## config.mk

```make
export PLATFORM = asap7
export DESIGN_NAME = pwm_ramp_sequencer
export DESIGN_NICKNAME = d
export VERILOG_FILES = /design/src/rtl/pwm_ramp_sequencer.sv
export SDC_FILE = /design/constraint.sdc
export NUM_CORES = 1
export LEC_CHECK = 0
export ABC_AREA = 1
export BUFFER_PORTS_ARGS = -buffer_cell BUFx2_ASAP7_75t_R
export CAP_MARGIN = 40
export CORE_MARGIN = 1
export CORE_UTILIZATION = 50
export CORNER = TC
export DETAILED_ROUTE_END_ITERATION = 12
export HOLD_SLACK_MARGIN = 10.0
export PLACE_DENSITY = 0.71
export SETUP_SLACK_MARGIN = 20.0
export SLEW_MARGIN = 0
export SYNTH_ARGS = -nofsm -noshare
export SYNTH_HDL_FRONTEND = slang
export SYNTH_SLANG_ARGS = --single-unit
```

## constraint.sdc

```tcl
# times in ps, capacitances in fF
create_clock -name clk -period 910 [get_ports clk]
set_input_delay 45.5 -clock clk [delete_from_list [all_inputs] [get_ports clk]]
set_output_delay 45.5 -clock clk [all_outputs]
set_load 5 [all_outputs]
```

## src/rtl/pwm_ramp_sequencer.sv

```systemverilog
// pwm_ramp_sequencer
//
// Host-side controller for the PWM generator's 12-bit configuration write bus.
// Takes one command (period, target duty %, step %, step interval). It writes the
// period once, when it differs from the last period written, and then steps the
// duty toward the target. Each duty write is spaced cmd_interval+2 cycles from the
// previous one. This block is the only writer of the generator bus.
//
// Ports:
//   clk           system clock
//   rst_n         synchronous reset, active HIGH (name kept from the existing codebase)
//   cmd_valid     command present
//   cmd_ready     command can be accepted (idle and not in reset)
//   cmd_period    PWM period in clk cycles
//   cmd_duty      target duty in percent, clamped to DUTY_MAX
//   cmd_step      duty increment per step in percent; 0 is treated as 1
//   cmd_interval  extra wait cycles between steps
//   abort         drop the current sequence; no done pulse is produced
//   pwm_in        generator write data
//   pwm_sel       1 = period write, 0 = duty write
//   pwm_wr_en     generator write strobe, 1-cycle pulses
//   cur_duty      last duty value written
//   busy          sequence in progress
//   done          1-cycle pulse when the target is reached
module pwm_ramp_sequencer #(
  parameter int unsigned INT_W    = 16,
  parameter int unsigned DUTY_MAX = 100
) (
  input  logic             clk,
  input  logic             rst_n,
  input  logic             cmd_valid,
  output logic             cmd_ready,
  input  logic [11:0]      cmd_period,
  input  logic [6:0]       cmd_duty,
  input  logic [6:0]       cmd_step,
  input  logic [INT_W-1:0] cmd_interval,
  input  logic             abort,
  output logic [11:0]      pwm_in,
  output logic             pwm_sel,
  output logic             pwm_wr_en,
  output logic [6:0]       cur_duty,
  output logic             busy,
  output logic             done
);

  localparam logic [6:0] DutyMax = 7'(DUTY_MAX);

  typedef enum logic [2:0] {
    StIdle,
    StWrPeriod,
    StWait,
    StStep,
    StDone
  } state_e;

  state_e           state_q;
  logic [11:0]      shadow_q;
  logic [6:0]       target_q;
  logic [6:0]       step_q;
  logic [6:0]       duty_q;
  logic [INT_W-1:0] interval_q;
  logic [INT_W-1:0] count_q;
  logic [11:0]      pwm_in_q;
  logic             pwm_sel_q;
  logic             pwm_wr_en_q;
  logic             done_q;

  logic [6:0] acc_target;
  logic [6:0] acc_step;
  logic [6:0] nxt_duty;
  logic [7:0] cur_w, tgt_w, stp_w, sum_w, gap_w;

  assign acc_target = (cmd_duty > DutyMax) ? DutyMax : cmd_duty;
  assign acc_step   = (cmd_step == 7'd0) ? 7'd1 : cmd_step;

  // Next duty value: move by one step toward the target, saturating on it.
  // The arithmetic is widened to 8 bits so that cur+step cannot wrap.
  always_comb begin
    cur_w    = {1'b0, duty_q};
    tgt_w    = {1'b0, target_q};
    stp_w    = {1'b0, step_q};
    sum_w    = cur_w + stp_w;
    gap_w    = cur_w - tgt_w;
    nxt_duty = target_q;
    if (cur_w < tgt_w) begin
      if (sum_w < tgt_w) nxt_duty = sum_w[6:0];
    end else if (gap_w > stp_w) begin
      nxt_duty = duty_q - step_q;
    end
  end

  always_ff @(posedge clk) begin
    if (rst_n) begin
      state_q     <= StIdle;
      shadow_q    <= 12'd0;
      target_q    <= 7'd0;
      step_q      <= 7'd1;
      duty_q      <= 7'd0;
      interval_q  <= '0;
      count_q     <= '0;
      pwm_in_q    <= 12'd0;
      pwm_sel_q   <= 1'b0;
      pwm_wr_en_q <= 1'b0;
      done_q      <= 1'b0;
    end else begin
      // Strobe and done are single-cycle pulses by default.
      pwm_wr_en_q <= 1'b0;
      done_q      <= 1'b0;
      if (abort && state_q != StIdle) begin
        state_q <= StIdle;
      end else begin
        unique case (state_q)
          StIdle: begin
            if (cmd_valid) begin
              target_q   <= acc_target;
              step_q     <= acc_step;
              interval_q <= cmd_interval;
              if (cmd_period != shadow_q) begin
                // Present the period write and record it as written at once.
                state_q     <= StWrPeriod;
                shadow_q    <= cmd_period;
                pwm_in_q    <= cmd_period;
                pwm_sel_q   <= 1'b1;
                pwm_wr_en_q <= 1'b1;
              end else if (duty_q != acc_target) begin
                state_q <= StWait;
                count_q <= cmd_interval;
              end else begin
                state_q <= StDone;
                done_q  <= 1'b1;
              end
            end
          end
          StWrPeriod: begin
            if (duty_q != target_q) begin
              state_q <= StWait;
              count_q <= interval_q;
            end else begin
              state_q <= StDone;
              done_q  <= 1'b1;
            end
          end
          StWait: begin
            if (count_q == '0) begin
              state_q     <= StStep;
              duty_q      <= nxt_duty;
              pwm_in_q    <= {5'b0, nxt_duty};
              pwm_sel_q   <= 1'b0;
              pwm_wr_en_q <= 1'b1;
            end else begin
              count_q <= count_q - 1'b1;
            end
          end
          StStep: begin
            if (duty_q == target_q) begin
              state_q <= StDone;
              done_q  <= 1'b1;
            end else begin
              state_q <= StWait;
              count_q <= interval_q;
            end
          end
          StDone: begin
            state_q <= StIdle;
          end
          default: begin
            state_q <= StIdle;
          end
        endcase
      end
    end
  end

  assign cmd_ready = (state_q == StIdle) && !rst_n;
  assign busy      = (state_q != StIdle);
  assign pwm_in    = pwm_in_q;
  assign pwm_sel   = pwm_sel_q;
  assign pwm_wr_en = pwm_wr_en_q;
  assign cur_duty  = duty_q;
  assign done      = done_q;

endmodule

```

Word level (Yosys, flattened, before mapping)
Index checks and enable logic that the tools add are counted.
- register bits: 83
- logic and storage cells: 88
- memory bits (writable): 0
- ROM bits: 0
- memories kept: 0
- input bits: 46
- bits in latches: 0
- $add $sub $neg: 4
- equality and inequality tests: 15
- magnitude comparators: 4
- muxes and demuxes: 37
- multipliers: 0
- bitwise operators: 1
- reduce and logical (&&, ||, !) cells: 16
- shift-type cells: 0
- divide/modulo/power cells: 0
- operator list (cell ; count):
    two-way mux 16 bit ; 6
    one-hot mux 16 bit (4 select lines) ; 1
    two-way mux 12 bit ; 3
    two-way mux 7 bit ; 5
    one-hot mux 12 bit (2 select lines) ; 1
    two-way mux 3 bit ; 6
    logical NOT 16 bit ; 1
    inequality test 2 bit, second input constant ; 8
    subtractor 16 x 1 -> 16 bit, second input constant ; 1
    inequality test 7 bit ; 2
    inequality test 12 bit ; 1
    one-hot mux 3 bit (4 select lines) ; 1
    two-way mux 1 bit ; 11
    adder 7 x 7 -> 8 bit ; 1
    > comparator 8 x 7 -> 1 bit ; 1
    less-than comparator 8 x 7 -> 1 bit ; 1
    AND reduction 8 bit ; 1
    subtractor 7 x 7 -> 8 bit ; 1
    == test 7 bit ; 1
    > comparator 7 bit, second input constant ; 1
    logical NOT 7 bit ; 1
    less-than comparator 7 bit ; 1
    subtractor 7 bit ; 1
    == test 3 x 2 -> 1 bit, second input constant ; 2
    other kinds (15) ; 18

Longest topological paths before layout
Gate-level depths: netlist of the first run.
- depth in word-level cells: 7
- depth in mapped cells: 19
- gate-level depth less buffers: 18

Worst setup path before layout of the first run
OpenSTA, ideal clock, no wires.
- path type: flip-flop to flip-flop
- from: register duty_q[1] (netlist: cur_duty[1])
- to: register duty_q[4] (netlist: cur_duty[4])
- cell stages (with the launch flop): 17
- clock period less this slack: 514.6 ps
- data required time: 888.4 ps
- library setup time: 21.6 ps
- data arrival time: 492.9 ps
- slack: 395.4 ps
- cell sequence: DFFHQNx1 BUFx3 INVx2 FAx1 INVx1 FAx1 INVx1 FAx1 AOI22x1 OA21x2 OAI21x1 NAND3x1 AOI21x1 AOI211x1 AOI21x1 NAND2x1 AOI21x1
- longest elaborated chain between the ends: 4
- ends and longest elaborated chain (item ; RTL line ; RTL):
    from (decl) ; 60 ; logic [6:0] duty_q;
    from (signal assigned) ; 146 ; duty_q <= nxt_duty;
    subtractor 7 x 7 -> 8 bit or adder 7 x 7 -> 8 bit (tied branches) ; 83, 82 ;
    > comparator 8 x 7 -> 1 bit or less-than comparator 8 x 7 -> 1 bit (tied branches) ; 87, 86 ;
    two-way mux 7 bit, on equally long branches ; 87, 86 ;
    two-way mux 7 bit * ; 85 ; if (cur_w < tgt_w) begin
Mark *: on every way between the ends. The rest lies on a longest branch, timed or not.
A chain may end at the register's enable or synchronous reset.

Worst setup path in the final report of the first run
Same ends and word-level chain as after synthesis.

==> results of run 1 <==
[report_power, final]
| part | total, mW | internal [mW] | switching, mW | leakage (nW) |
|---|---|---|---|---|
| clock | 0.0705 | 0.0323 | 0.0382 | 2.19 |
| sequential | 0.206 | 0.167 | 0.0389 | 18.6 |
| combinational | 0.526 | 0.224 | 0.301 | 61.0 |
| total | 0.802 | 0.424 | 0.378 | 81.8 |
[per-layer routing]
layer  share of wire, %  global-route usage [%]  vias to the layer above
M1                    -                       -                     2571
M2                   37                    20.5                     3564
M3                   51                    20.3                      286
M4                  6.9                    1.71                       71
M5                  4.3                    3.42                        0
M6                    0                       0                        0
M7                    0                       0                        -
[metrics by stage]
stage | setup slack, ps | instance area [um^2] | instances | utilization (%)
5_1_grt | 325 | 99.7 | 927 | 56.3
6_report | 349 | 99.7 | 927 | 56.3
4_1_cts | 351 | 99.6 | 926 | 56.2
2_1_floorplan | 395 | 90.4 | 746 | -
3_3_place_gp | 359 | 95.5 | 879 | 53.9
3_5_place_dp | 357 | 95.7 | 880 | 54.0
[worst max-delay path, delay by kind of cell, from the launching register on]
| kind | cells | cell delay [ps] |
|---|---|---|
| simple gates | 2 | 31 |
| compound gates | 7 | 195 |
| buf+inv | 3 | 80 |
| fa+ha+maj | 3 | 143 |
| flops | 1 | 94 |
[final cells by class]
class,instances,area [um^2],share of cell area (%)
inverters,110,5.09,5.10
clock inverters,2,0.190,0.190
multi-input cells,514,57.8,58.0
flip-flops and latches,83,24.2,24.3
well taps,98,2.86,2.87
clock buffers,14,1.59,1.59
repair buffers,106,7.93,7.96
[cells in the final DEF (no fill, tap or decap), types with 10 or more instances in the layout]
cell      netlist  final
AND3x1         13     13
INVx2          10     10
XOR2x2         33     33
INVx1          97     97
AO22x1         10     10
AND2x2         15     15
NAND2x1        69     69
DFFHQNx1       83     83
AOI21x1        79     79
XNOR2x2        15     15
NOR2x1         64     64
BUFx2          27    102
OAI21x1        30     30
OA21x2         73     73
AO21x1         34     34
[state kept, by name, summed over array words and instances (netlist names)]
register    flops
count_q        16
cur_duty        7
done            1
interval_q     16
pwm_in         12
pwm_sel         1
pwm_wr_en       1
shadow_q       12
state_q         3
step_q          7
target_q        7
[what timing repair did]
action                                 CTS  global route
resized for setup                        0             0
hold buffers                            30             1
endpoints found under the hold margin   30             1
[worst paths after layout]
path	start	endpoint	slack (ps)
setup / recovery	cur_duty[1]	cur_duty[4]	349
hold / removal	cmd_period[1]	pwm_in[1]	12
setup reg to reg	cur_duty[1]	cur_duty[4]	349
hold reg to reg	count_q[9]	count_q[9]	59
[kinds of logic after synthesis]
kind of cell	after synthesis	share of synthesized area, %
buffers and inverters	149	9.26
flip-flops	83	26.8
AND/OR/NAND/NOR	204	22.1
AO/OA/AOI/OAI	250	30.8
adder cells (fa/ha/maj)	10	2.18
XOR/XNOR	50	8.90
==> results.sh, run 1 <==
export IMPL_dieHeight_um=15.4
export IMPL_critPathMaxStageDelay_ps=94
export IMPL_area_delta_synth_final_pct=10.3
export IMPL_ys_seq_area_share_pct=26.8
export IMPL_worstPathCellList="INVx2, FAx1, INVx1, FAx1, INVx1, FAx1, AOI22x1, OA21x2, OAI21x1, NAND3x1, AOI21x1, AOI211x1, AOI21x1, NAND2x1, AOI21x1"
export IMPL_nNetsFinal=879
export IMPL_synth_top_area_share_pct=26.8
export IMPL_cts_root_buf="BUFx4"
export IMPL_fin_setup_tns_ps=0
export IMPL_power_density_nw_per_um2=8050
export IMPL_synthFlopType="DFFHQNx1"
export IMPL_place_gp_congestion=0.604
export IMPL_drc=0
export IMPL_synth_cell_types=41
export IMPL_ys_warn_count=1
export IMPL_rows=49
export IMPL_drv_slew=0
export IMPL_synth_area_leaders="DFFHQNx1, AOI21x1, OA21x2"
export IMPL_core_area_um2=177
export IMPL_grt_pass1_vias=6339
export IMPL_hpwlAfterDp_um=1420
export IMPL_async_flop_share_pct=0
export IMPL_antenna_cells=0
export IMPL_syn_num_nets=801
export IMPL_drive_gt1_share_pct=35.6
export IMPL_start_util_pct=51.0
export IMPL_yosysMostFrequentCell="INVx1"
export IMPL_grt_usage_pct=9.51
export IMPL_gr_total_overflow=0
export IMPL_routed_wl_um=1830
export IMPL_r2r_cells=15
export IMPL_wl_per_cell_um=1.97
export IMPL_fmax_mhz=1780
export IMPL_grt_max_degree=43
export IMPL_crit_fanout=7
export IMPL_finalHoldViolCount=0
export IMPL_postRouteAntennaNets=0
export IMPL_rsz0062_at_grt="false"
export IMPL_m2Wirelength_um=684
export IMPL_setup_viol=0
export IMPL_cts_max_level=3
export IMPL_required_ps=961
export IMPL_vias_per_cell=7.00
export IMPL_path_class="flip-flop to flip-flop"
export IMPL_clock_sinks=83
export IMPL_cp_end_kind="flip-flop"
export IMPL_ir_drop_mv=2.21
export IMPL_outcome="complete, no violations"
export IMPL_post_cts_repair_setup_buffers=0
export IMPL_fin_hold_ws_ps=12.3
export IMPL_yosys_top_cells_count="INVx1, DFFHQNx1, AOI21x1"
export IMPL_clk_latency_ps=66
export IMPL_cts_tree="done"
export IMPL_synth_top_area_cell="DFFHQNx1"
export IMPL_holdPathStages=3
export IMPL_synth_seq_cells=83
export IMPL_fin_skew_ps=5.08
export IMPL_wl_m3_um=935
export IMPL_min_period_over_period_pct=61.6
export IMPL_tightest_slew_ps=160
export IMPL_maxSlewHeadroom_pct=49.9
export IMPL_drtIter0Drc=100
export IMPL_startpoint_type="flip-flop"
export IMPL_syn_instance_count=746
export IMPL_hp_class="primary input to flip-flop"
export IMPL_port_buffers=69
export IMPL_synth_area_per_cell_um2=0.121
export IMPL_die_area_um2=239
export IMPL_cap_viol_max_count=0
export IMPL_p_leak_nw=81.8
export IMPL_die_x_um=15.4
export IMPL_firstDrtPassIters=4
export IMPL_clk_pin_slew_ps=24
export IMPL_syn_area_um2=90.4
export IMPL_vias=6492
export IMPL_power_total_uw=802
export IMPL_fillCellCount=938
export IMPL_clockBufferDepth=2
export IMPL_crit_slowest_cell="DFFHQNx1"
export IMPL_numCtsBuffers=9
export IMPL_fin_crit_ps=561
export IMPL_arrival_ps=612
export IMPL_grt_pass1_wl_um=2990
export IMPL_m4_length_um=126
export IMPL_io_pins=70
Power figures use the tool's default switching activity.
==> run 2: changes to the inputs <==
--- a/config.mk
+++ b/config.mk
@@ -13,7 +13,7 @@
 export CORNER = TC
 export DETAILED_ROUTE_END_ITERATION = 12
 export HOLD_SLACK_MARGIN = 10.0
-export PLACE_DENSITY = 0.71
+export PLACE_DENSITY = 0.74
 export SETUP_SLACK_MARGIN = 20.0
 export SLEW_MARGIN = 0
 export SYNTH_ARGS = -nofsm -noshare
==> constraint.sdc (replaced) <==
# times in ps, capacitances in fF
create_clock -name clk -period 511 [get_ports clk]
set_input_delay 25.55 -clock clk [delete_from_list [all_inputs] [get_ports clk]]
set_output_delay 25.55 -clock clk [all_outputs]
set_load 5 [all_outputs]
==> run 2 against run 1 <==
Against the previous run:
- first-iteration DRC count rose by 4.0%
- routed wire length rose by 1.0%
- critical path type unchanged
- critical path depth rose by 3
- design area rose by 4.7%
- clock-buffer cell count fell by 2
- non-clock buffer count rose by 59
- flip-flop and latch count did not move
- largest cell class unchanged
- die area did not move
==> results.sh, run 2 (synthesis gave the netlist of run 1 again) <==
export IMPL_fmax_mhz=2130
export IMPL_core_area_um2=177
export IMPL_port_buffers=69
export IMPL_path_class="flip-flop to flip-flop"
export IMPL_whs_endpoint="step_q[0]"
export IMPL_worstReg2RegStart="cur_duty[0]"
export IMPL_cp_top_family="compound AO/OA/AOI/OAI gates"
export IMPL_cts_max_level=3
export IMPL_rsz0062_at_grt="false"
export IMPL_drtIter0Drc=104
export IMPL_crit_slowest_cell="DFFHQNx1"
export IMPL_rows=49
export IMPL_final_area_um2=104
export IMPL_final_common_cell="BUFx2"
export IMPL_worstPathCellList="BUFx3, INVx5, NOR2x2, FAx1, INVx1, NOR2x1, OAI21x1, OAI21x1, AOI21x1, INVx2, OAI21x1, AOI21x1, INVx1, OAI21x1, AOI21x1, AOI21x1, NOR2x1, NOR2x2"
export IMPL_finalHoldViolCount=0
export IMPL_numCtsBuffers=9
export IMPL_holdCritStartpoint="cmd_step[0]"
export IMPL_grt_usage_pct=9.61
export IMPL_area_delta_synth_final_pct=15.4
export IMPL_grt_pass1_vias=6578
export IMPL_clock_sinks=83
export IMPL_reg_top3="count_q x16, interval_q x16"
export IMPL_antenna_cells=0
export IMPL_clockBufferDepth=2
export IMPL_rrSetupSlack_ps=42
export IMPL_min_period_over_period_pct=91.8
export IMPL_dieHeight_um=15.4
export IMPL_fin_util_pct=58.9
export IMPL_cap_viol_max_count=0
export IMPL_p_leak_nw=87.1
export IMPL_arrival_ps=521
export IMPL_placed_area_um2=96.8
export IMPL_r2r_cells=18
export IMPL_io_pins=70
export IMPL_critPathMaxStageDelay_ps=59
export IMPL_drv_slew=0
export IMPL_startpoint_type="flip-flop"
export IMPL_vias=6719
export IMPL_die_area_um2=239
export IMPL_power_total_mw=1.44
export IMPL_setup_viol=0
export IMPL_required_ps=563
export IMPL_maxSlewHeadroom_pct=41.6
export IMPL_postRouteAntennaNets=0
export IMPL_path_buf_inv=5
export IMPL_tightest_slew_ps=187
export IMPL_dp_cells=893
export IMPL_fin_crit_ps=469
export IMPL_cts_root_buf="BUFx4"
export IMPL_firstDrtPassIters=3
export IMPL_power_density_nw_per_um2=13800
export IMPL_final_cell_mix="BUFx2, INVx1, DFFHQNx1, AOI21x1, OA21x2"
export IMPL_nNetsFinal=938
export IMPL_drive_gt1_share_pct=40.1
export IMPL_holdPathStages=5
export IMPL_hpwlAfterDp_um=1440
export IMPL_fin_setup_tns_ps=0
export IMPL_fin_skew_ps=5.11
export IMPL_cts_tree="done"
export IMPL_place_gp_congestion=0.610
export IMPL_outcome="complete, no violations"
export IMPL_grt_max_degree=39
export IMPL_crit_fanout=7
export IMPL_fillCellCount=976
export IMPL_fin_cells=986
export IMPL_drc=0
export IMPL_vias_per_cell=6.81
export IMPL_wl_per_cell_um=1.87
export IMPL_clk_latency_ps=65
export IMPL_gr_total_overflow=0
export IMPL_start_util_pct=51.0
export IMPL_routed_wl_um=1840
export IMPL_hp_class="primary input to flip-flop"
export IMPL_ir_drop_mv=3.91
export IMPL_r2r_end="cur_duty[3]"
export IMPL_die_x_um=15.4
export IMPL_clk_pin_slew_ps=26
export IMPL_grt_pass1_wl_um=3010
export IMPL_cp_end_kind="flip-flop"
run 2: cell types whose count changed in the layout (fill, tap and decap cells not counted), sizes merged:
| cell | before | now |
|---|---|---|
| INV | 112 | 113 |
| BUF | 120 | 177 |
| CKINVDC | 0 | 1 |
run 2: per-layer routing:
layer  global-route usage, %  routed length (um)
M2                      20.0                 652
M3                      21.3                 981
M4                      2.27                 149
M5                      2.69                  60
M6                         0                   0
M7                         0                   0
run 2: final cells by class:
| type | count | area [um^2] | area share (%) |
|---|---|---|---|
| Tap cell | 98 | 2.86 | 2.74 |
| Clock buffer | 12 | 1.31 | 1.26 |
| Clock inverter | 4 | 0.598 | 0.573 |
| Sequential cell | 83 | 24.2 | 23.2 |
| Timing Repair Buffer | 165 | 12.4 | 11.9 |
| Multi-Input combinational cell | 514 | 57.8 | 55.4 |
| Inverter | 110 | 5.15 | 4.93 |
run 2: how the worst max path moves through the flow:
stage | startpoint | to | slack [ps] | cells past startpoint
after global routing | step_q[1] | cur_duty[0] | 21 | 18
final | cur_duty[0] | cur_duty[3] | 42 | 18
after floorplan | cur_duty[1] | cur_duty[0] | 7 | 17
after detailed placement | step_q[1] | cur_duty[0] | 10 | 16
after CTS | step_q[1] | cur_duty[0] | 35 | 18
after global placement | step_q[1] | cur_duty[0] | 18 | 16
run 2: what timing repair did:
item / CTS / global route
setup buffers: 2 / 1
hold endpoints to repair: 58 / 0
hold buffers: 74 / 0
pin swaps: 1 / 1
cloned: 0 / 0
setup endpoints to repair: 12 / 12
resized for setup: 0 / 2
run 2: per-stage QoR:
step | hold WS, ps | setup slack (ps)
floorplan | 34.1 | 7.35
finish | 12.4 | 42.1
global route | 10.4 | 20.9
CTS | 10.6 | 34.6
detailed placement | 54.1 | 10.0
global placement | 54.0 | 18.3
run 2: where the power goes:
group	switching (mW)	internal, mW	total, mW
sequential	0.0665	0.298	0.364
combinational	0.540	0.418	0.958
clock	0.0707	0.0501	0.121
total	0.677	0.766	1.44
run 2: worst reg2reg max path, delay by kind of cell (launching register included):
family | cells | stage delay (ps)
compound gates | 8 | 197
fa+ha+maj | 1 | 32
buf+inv | 5 | 105
flops | 1 | 59
simple gates | 4 | 64
==> run 3: changes to the inputs <==
--- a/config.mk
+++ b/config.mk
@@ -5,7 +5,7 @@
 export SDC_FILE = /design/constraint.sdc
 export NUM_CORES = 1
 export LEC_CHECK = 0
-export ABC_AREA = 1
+export ABC_AREA = 0
 export BUFFER_PORTS_ARGS = -buffer_cell BUFx2_ASAP7_75t_R
 export CAP_MARGIN = 40
 export CORE_MARGIN = 1
@@ -14,6 +14,7 @@
 export DETAILED_ROUTE_END_ITERATION = 12
 export HOLD_SLACK_MARGIN = 10.0
 export PLACE_DENSITY = 0.74
+export RECOVER_POWER = 100
 export SETUP_SLACK_MARGIN = 20.0
 export SLEW_MARGIN = 0
 export SYNTH_ARGS = -nofsm -noshare
==> run 3 against run 2 <==
Against the previous run:
- the run now ends with negative setup slack unresolved
- design area down 3.5%
- critical path depth down 2
- largest cell class unchanged
- via count up 5.0%
- utilization up 0.30 points
- fmax down 12%
- global-route usage up 0.93 points
- power up 6.5%
- setup slack worse by 67 ps
==> results.sh, run 3 <==
export IMPL_m2Wirelength_um=727
export IMPL_syn_area_um2=86.5
export IMPL_port_buffers=69
export IMPL_io_pins=70
export IMPL_ys_seq_area_share_pct=28.0
export IMPL_synth_cell_types=49
export IMPL_cts_max_level=3
export IMPL_startpoint_type="flip-flop"
export IMPL_vias_per_cell=7.48
export IMPL_cap_viol_max_count=0
export IMPL_yosysMostFrequentCell="DFFHQNx1"
export IMPL_synthFlopType="DFFHQNx1"
export IMPL_clock_sinks=83
export IMPL_hpwlAfterDp_um=1450
export IMPL_intPower_uw=880
export IMPL_power_frac_seq_pct=23.9
export IMPL_arrival_ps=597
export IMPL_switchingPower_uw=656
export IMPL_placed_area_um2=92.9
export IMPL_p_leak_nw=86.6
export IMPL_power_density_nw_per_um2=15300
export IMPL_use_m3_pct=22.1
export IMPL_swShare_pct=42.7
export IMPL_grt_max_degree=56
export IMPL_dp_cells=844
export IMPL_use_m2_pct=24.0
export IMPL_finalWorstSetupSlack_ps=-24.6
export IMPL_start_util_pct=50.9
export IMPL_path_buf_inv=4
export IMPL_cts_tree="done"
export IMPL_power_total_mw=1.54
export IMPL_async_flop_share_pct=0
export IMPL_clk_pin_slew_ps=26
export IMPL_grt_busiest_layer="M2"
export IMPL_gr_total_overflow=0
export IMPL_synth_top_area_cell="DFFHQNx1"
export IMPL_synth_area_per_cell_um2=0.124
export IMPL_drc=0
export IMPL_vias=7058
export IMPL_area_delta_synth_final_pct=16.4
export IMPL_fin_util_pct=59.2
export IMPL_final_cell_mix="BUFx2, DFFHQNx1, INVx1, OA211x2, AO21x1"
export IMPL_path_class="flip-flop to flip-flop"
export IMPL_place_gp_congestion=0.597
export IMPL_final_common_cell="BUFx2"
export IMPL_wl_per_cell_um=2.10
export IMPL_cp_end_kind="flip-flop"
export IMPL_violations="negative setup slack"
export IMPL_postRouteAntennaNets=0
export IMPL_syn_instance_count=695
export IMPL_ys_warn_count=1
export IMPL_routed_wl_um=1980
export IMPL_rows=48
export IMPL_grt_usage_pct=10.5
export IMPL_grt_pass1_vias=6620
export IMPL_synth_top_area_share_pct=28.0
export IMPL_wl_m3_um=985
export IMPL_grt_pass1_wl_um=3150
export IMPL_crit_slowest_cell="FAx1"
export IMPL_m4_length_um=223
export IMPL_fin_hold_ws_ps=12.3
export IMPL_clkPwrFrac_pct=8.6
export IMPL_drtIter0Drc=190
export IMPL_required_ps=573
export IMPL_fin_cells=943
export IMPL_combPwrFrac_pct=67.5
export IMPL_drive_gt1_share_pct=47.8
export IMPL_cp_top_family="compound AO/OA/AOI/OAI gates"
export IMPL_yosys_top_cells_count="DFFHQNx1, INVx1, OA211x2"
export IMPL_fin_skew_ps=5.35
export IMPL_synth_seq_cells=83
export IMPL_antenna_cells=0
export IMPL_outcome="complete, but fails checks"
export IMPL_tightest_slew_ps=184
export IMPL_dieHeight_um=15.2
export IMPL_rsz0062_at_grt="true"
export IMPL_ir_drop_mv=3.58
export IMPL_nNetsFinal=897
export IMPL_clockBufferDepth=2
export IMPL_drv_slew=0
export IMPL_synth_area_leaders="DFFHQNx1, OA211x2, AO21x1"
export IMPL_worstPathCellList="INVx4, FAx1, INVx1, FAx1, INVx1, FAx1, AO21x1, OA31x2, OA211x2, OAI21x1, BUFx3, NOR2x1, AO21x1, AO22x1, AO221x1, AO221x2"
export IMPL_crit_fanout=5
export IMPL_pre_cts_ws_ps=-47.2
export IMPL_min_period_over_period_pct=105
export IMPL_final_area_um2=101
export IMPL_maxSlewHeadroom_pct=42.5
export IMPL_reg_top3="count_q x16, interval_q x16"
export IMPL_die_area_um2=230
export IMPL_cts_root_buf="BUFx4"
export IMPL_firstDrtPassIters=4
export IMPL_core_area_um2=170
export IMPL_fin_setup_tns_ps=-151
export IMPL_fmax_mhz=1870
export IMPL_critPathMaxStageDelay_ps=86
export IMPL_syn_num_nets=750
export IMPL_numCtsBuffers=9
export IMPL_clk_latency_ps=67
export IMPL_grt_util_m4_pct=2.33
export IMPL_die_x_um=15.2
export IMPL_setup_viol=12
export IMPL_finalHoldViolCount=0
export IMPL_path_common_cell="FAx1"
export IMPL_hp_class="primary input to flip-flop"
export IMPL_fin_crit_ps=536
[run 3: cell count changes in the layout (fill, tap and decap cells not counted), moves of 11 or more]
cell     before  now
OAI21x1      30    6
OA21x2       73   29
XNOR2x2      15   31
AND3x1       13   38
XOR2x2       33    4
INVx1        96   69
AO21x1       34   67
AND2x2       15   27
OR2x2         4   15
NOR2x1       64   17
OA211x2       7   68
AOI21x1      79   14
[run 3: path summary, 6_finish.rpt]
path	startpoint	end	slack, ps	depth (start not counted)
setup reg to reg	cur_duty[1]	pwm_in[5]	-25	16
hold reg to reg	pwm_in[7]	pwm_in[7]	69	2
setup / recovery	cur_duty[1]	pwm_in[5]	-25	16
hold / removal	cmd_duty[5]	target_q[5]	12	3
[run 3: logic make-up after synthesis]
logic type | synth area share, %
DFF | 28.0
buffers and inverters | 9.05
AOI/OAI and AO/OA | 30.4
xor gates and xnor gates | 8.31
adders and majority gates | 3.49
and+or+nand+nor | 20.8
[run 3: worst min-delay path: stages]
cell and delay [ps]:
BUFx2 15, BUFx2 22, OA211x2 32
[run 3: timing repair]
| action | in CTS | in global routing |
|---|---|---|
| setup buffers | 4 | 3 |
| setup endpoints to repair | 12 | 14 |
| pin swaps | 14 | 7 |
| resized for setup | 1 | 1 |
| hold buffers | 69 | 7 |
| endpoints found under the hold margin | 52 | 7 |
[run 3: routing by layer]
| metal | vias to the layer above | part of all wire, % |
|---|---|---|
| M6 | 0 | 0 |
| M1 | 2711 | - |
| M2 | 3841 | 37 |
| M4 | 43 | 11 |
| M5 | 2 | 2.3 |
| M7 | - | 0 |
| M3 | 461 | 50 |
[run 3: layout make-up]
type | count | area (um^2)
Inverter | 78 | 3.65
Multi-Input combinational cell | 487 | 54.1
Fill cell | 885 | 69.4
Clock buffer | 12 | 1.50
Clock inverter | 4 | 0.569
Sequential cell | 83 | 24.2
Tap cell | 96 | 2.80
Timing Repair Buffer | 183 | 13.9
[run 3: power by group through the flow]
stage                     sequential [mW]  combinational, mW  clock [mW]
final                               0.367               1.04       0.132
after global routing                0.372               1.08       0.139
after CTS                           0.369               1.03       0.133
after detailed placement            0.378               1.01           0
after floorplan                     0.364              0.922           0
after global placement              0.377               1.00           0
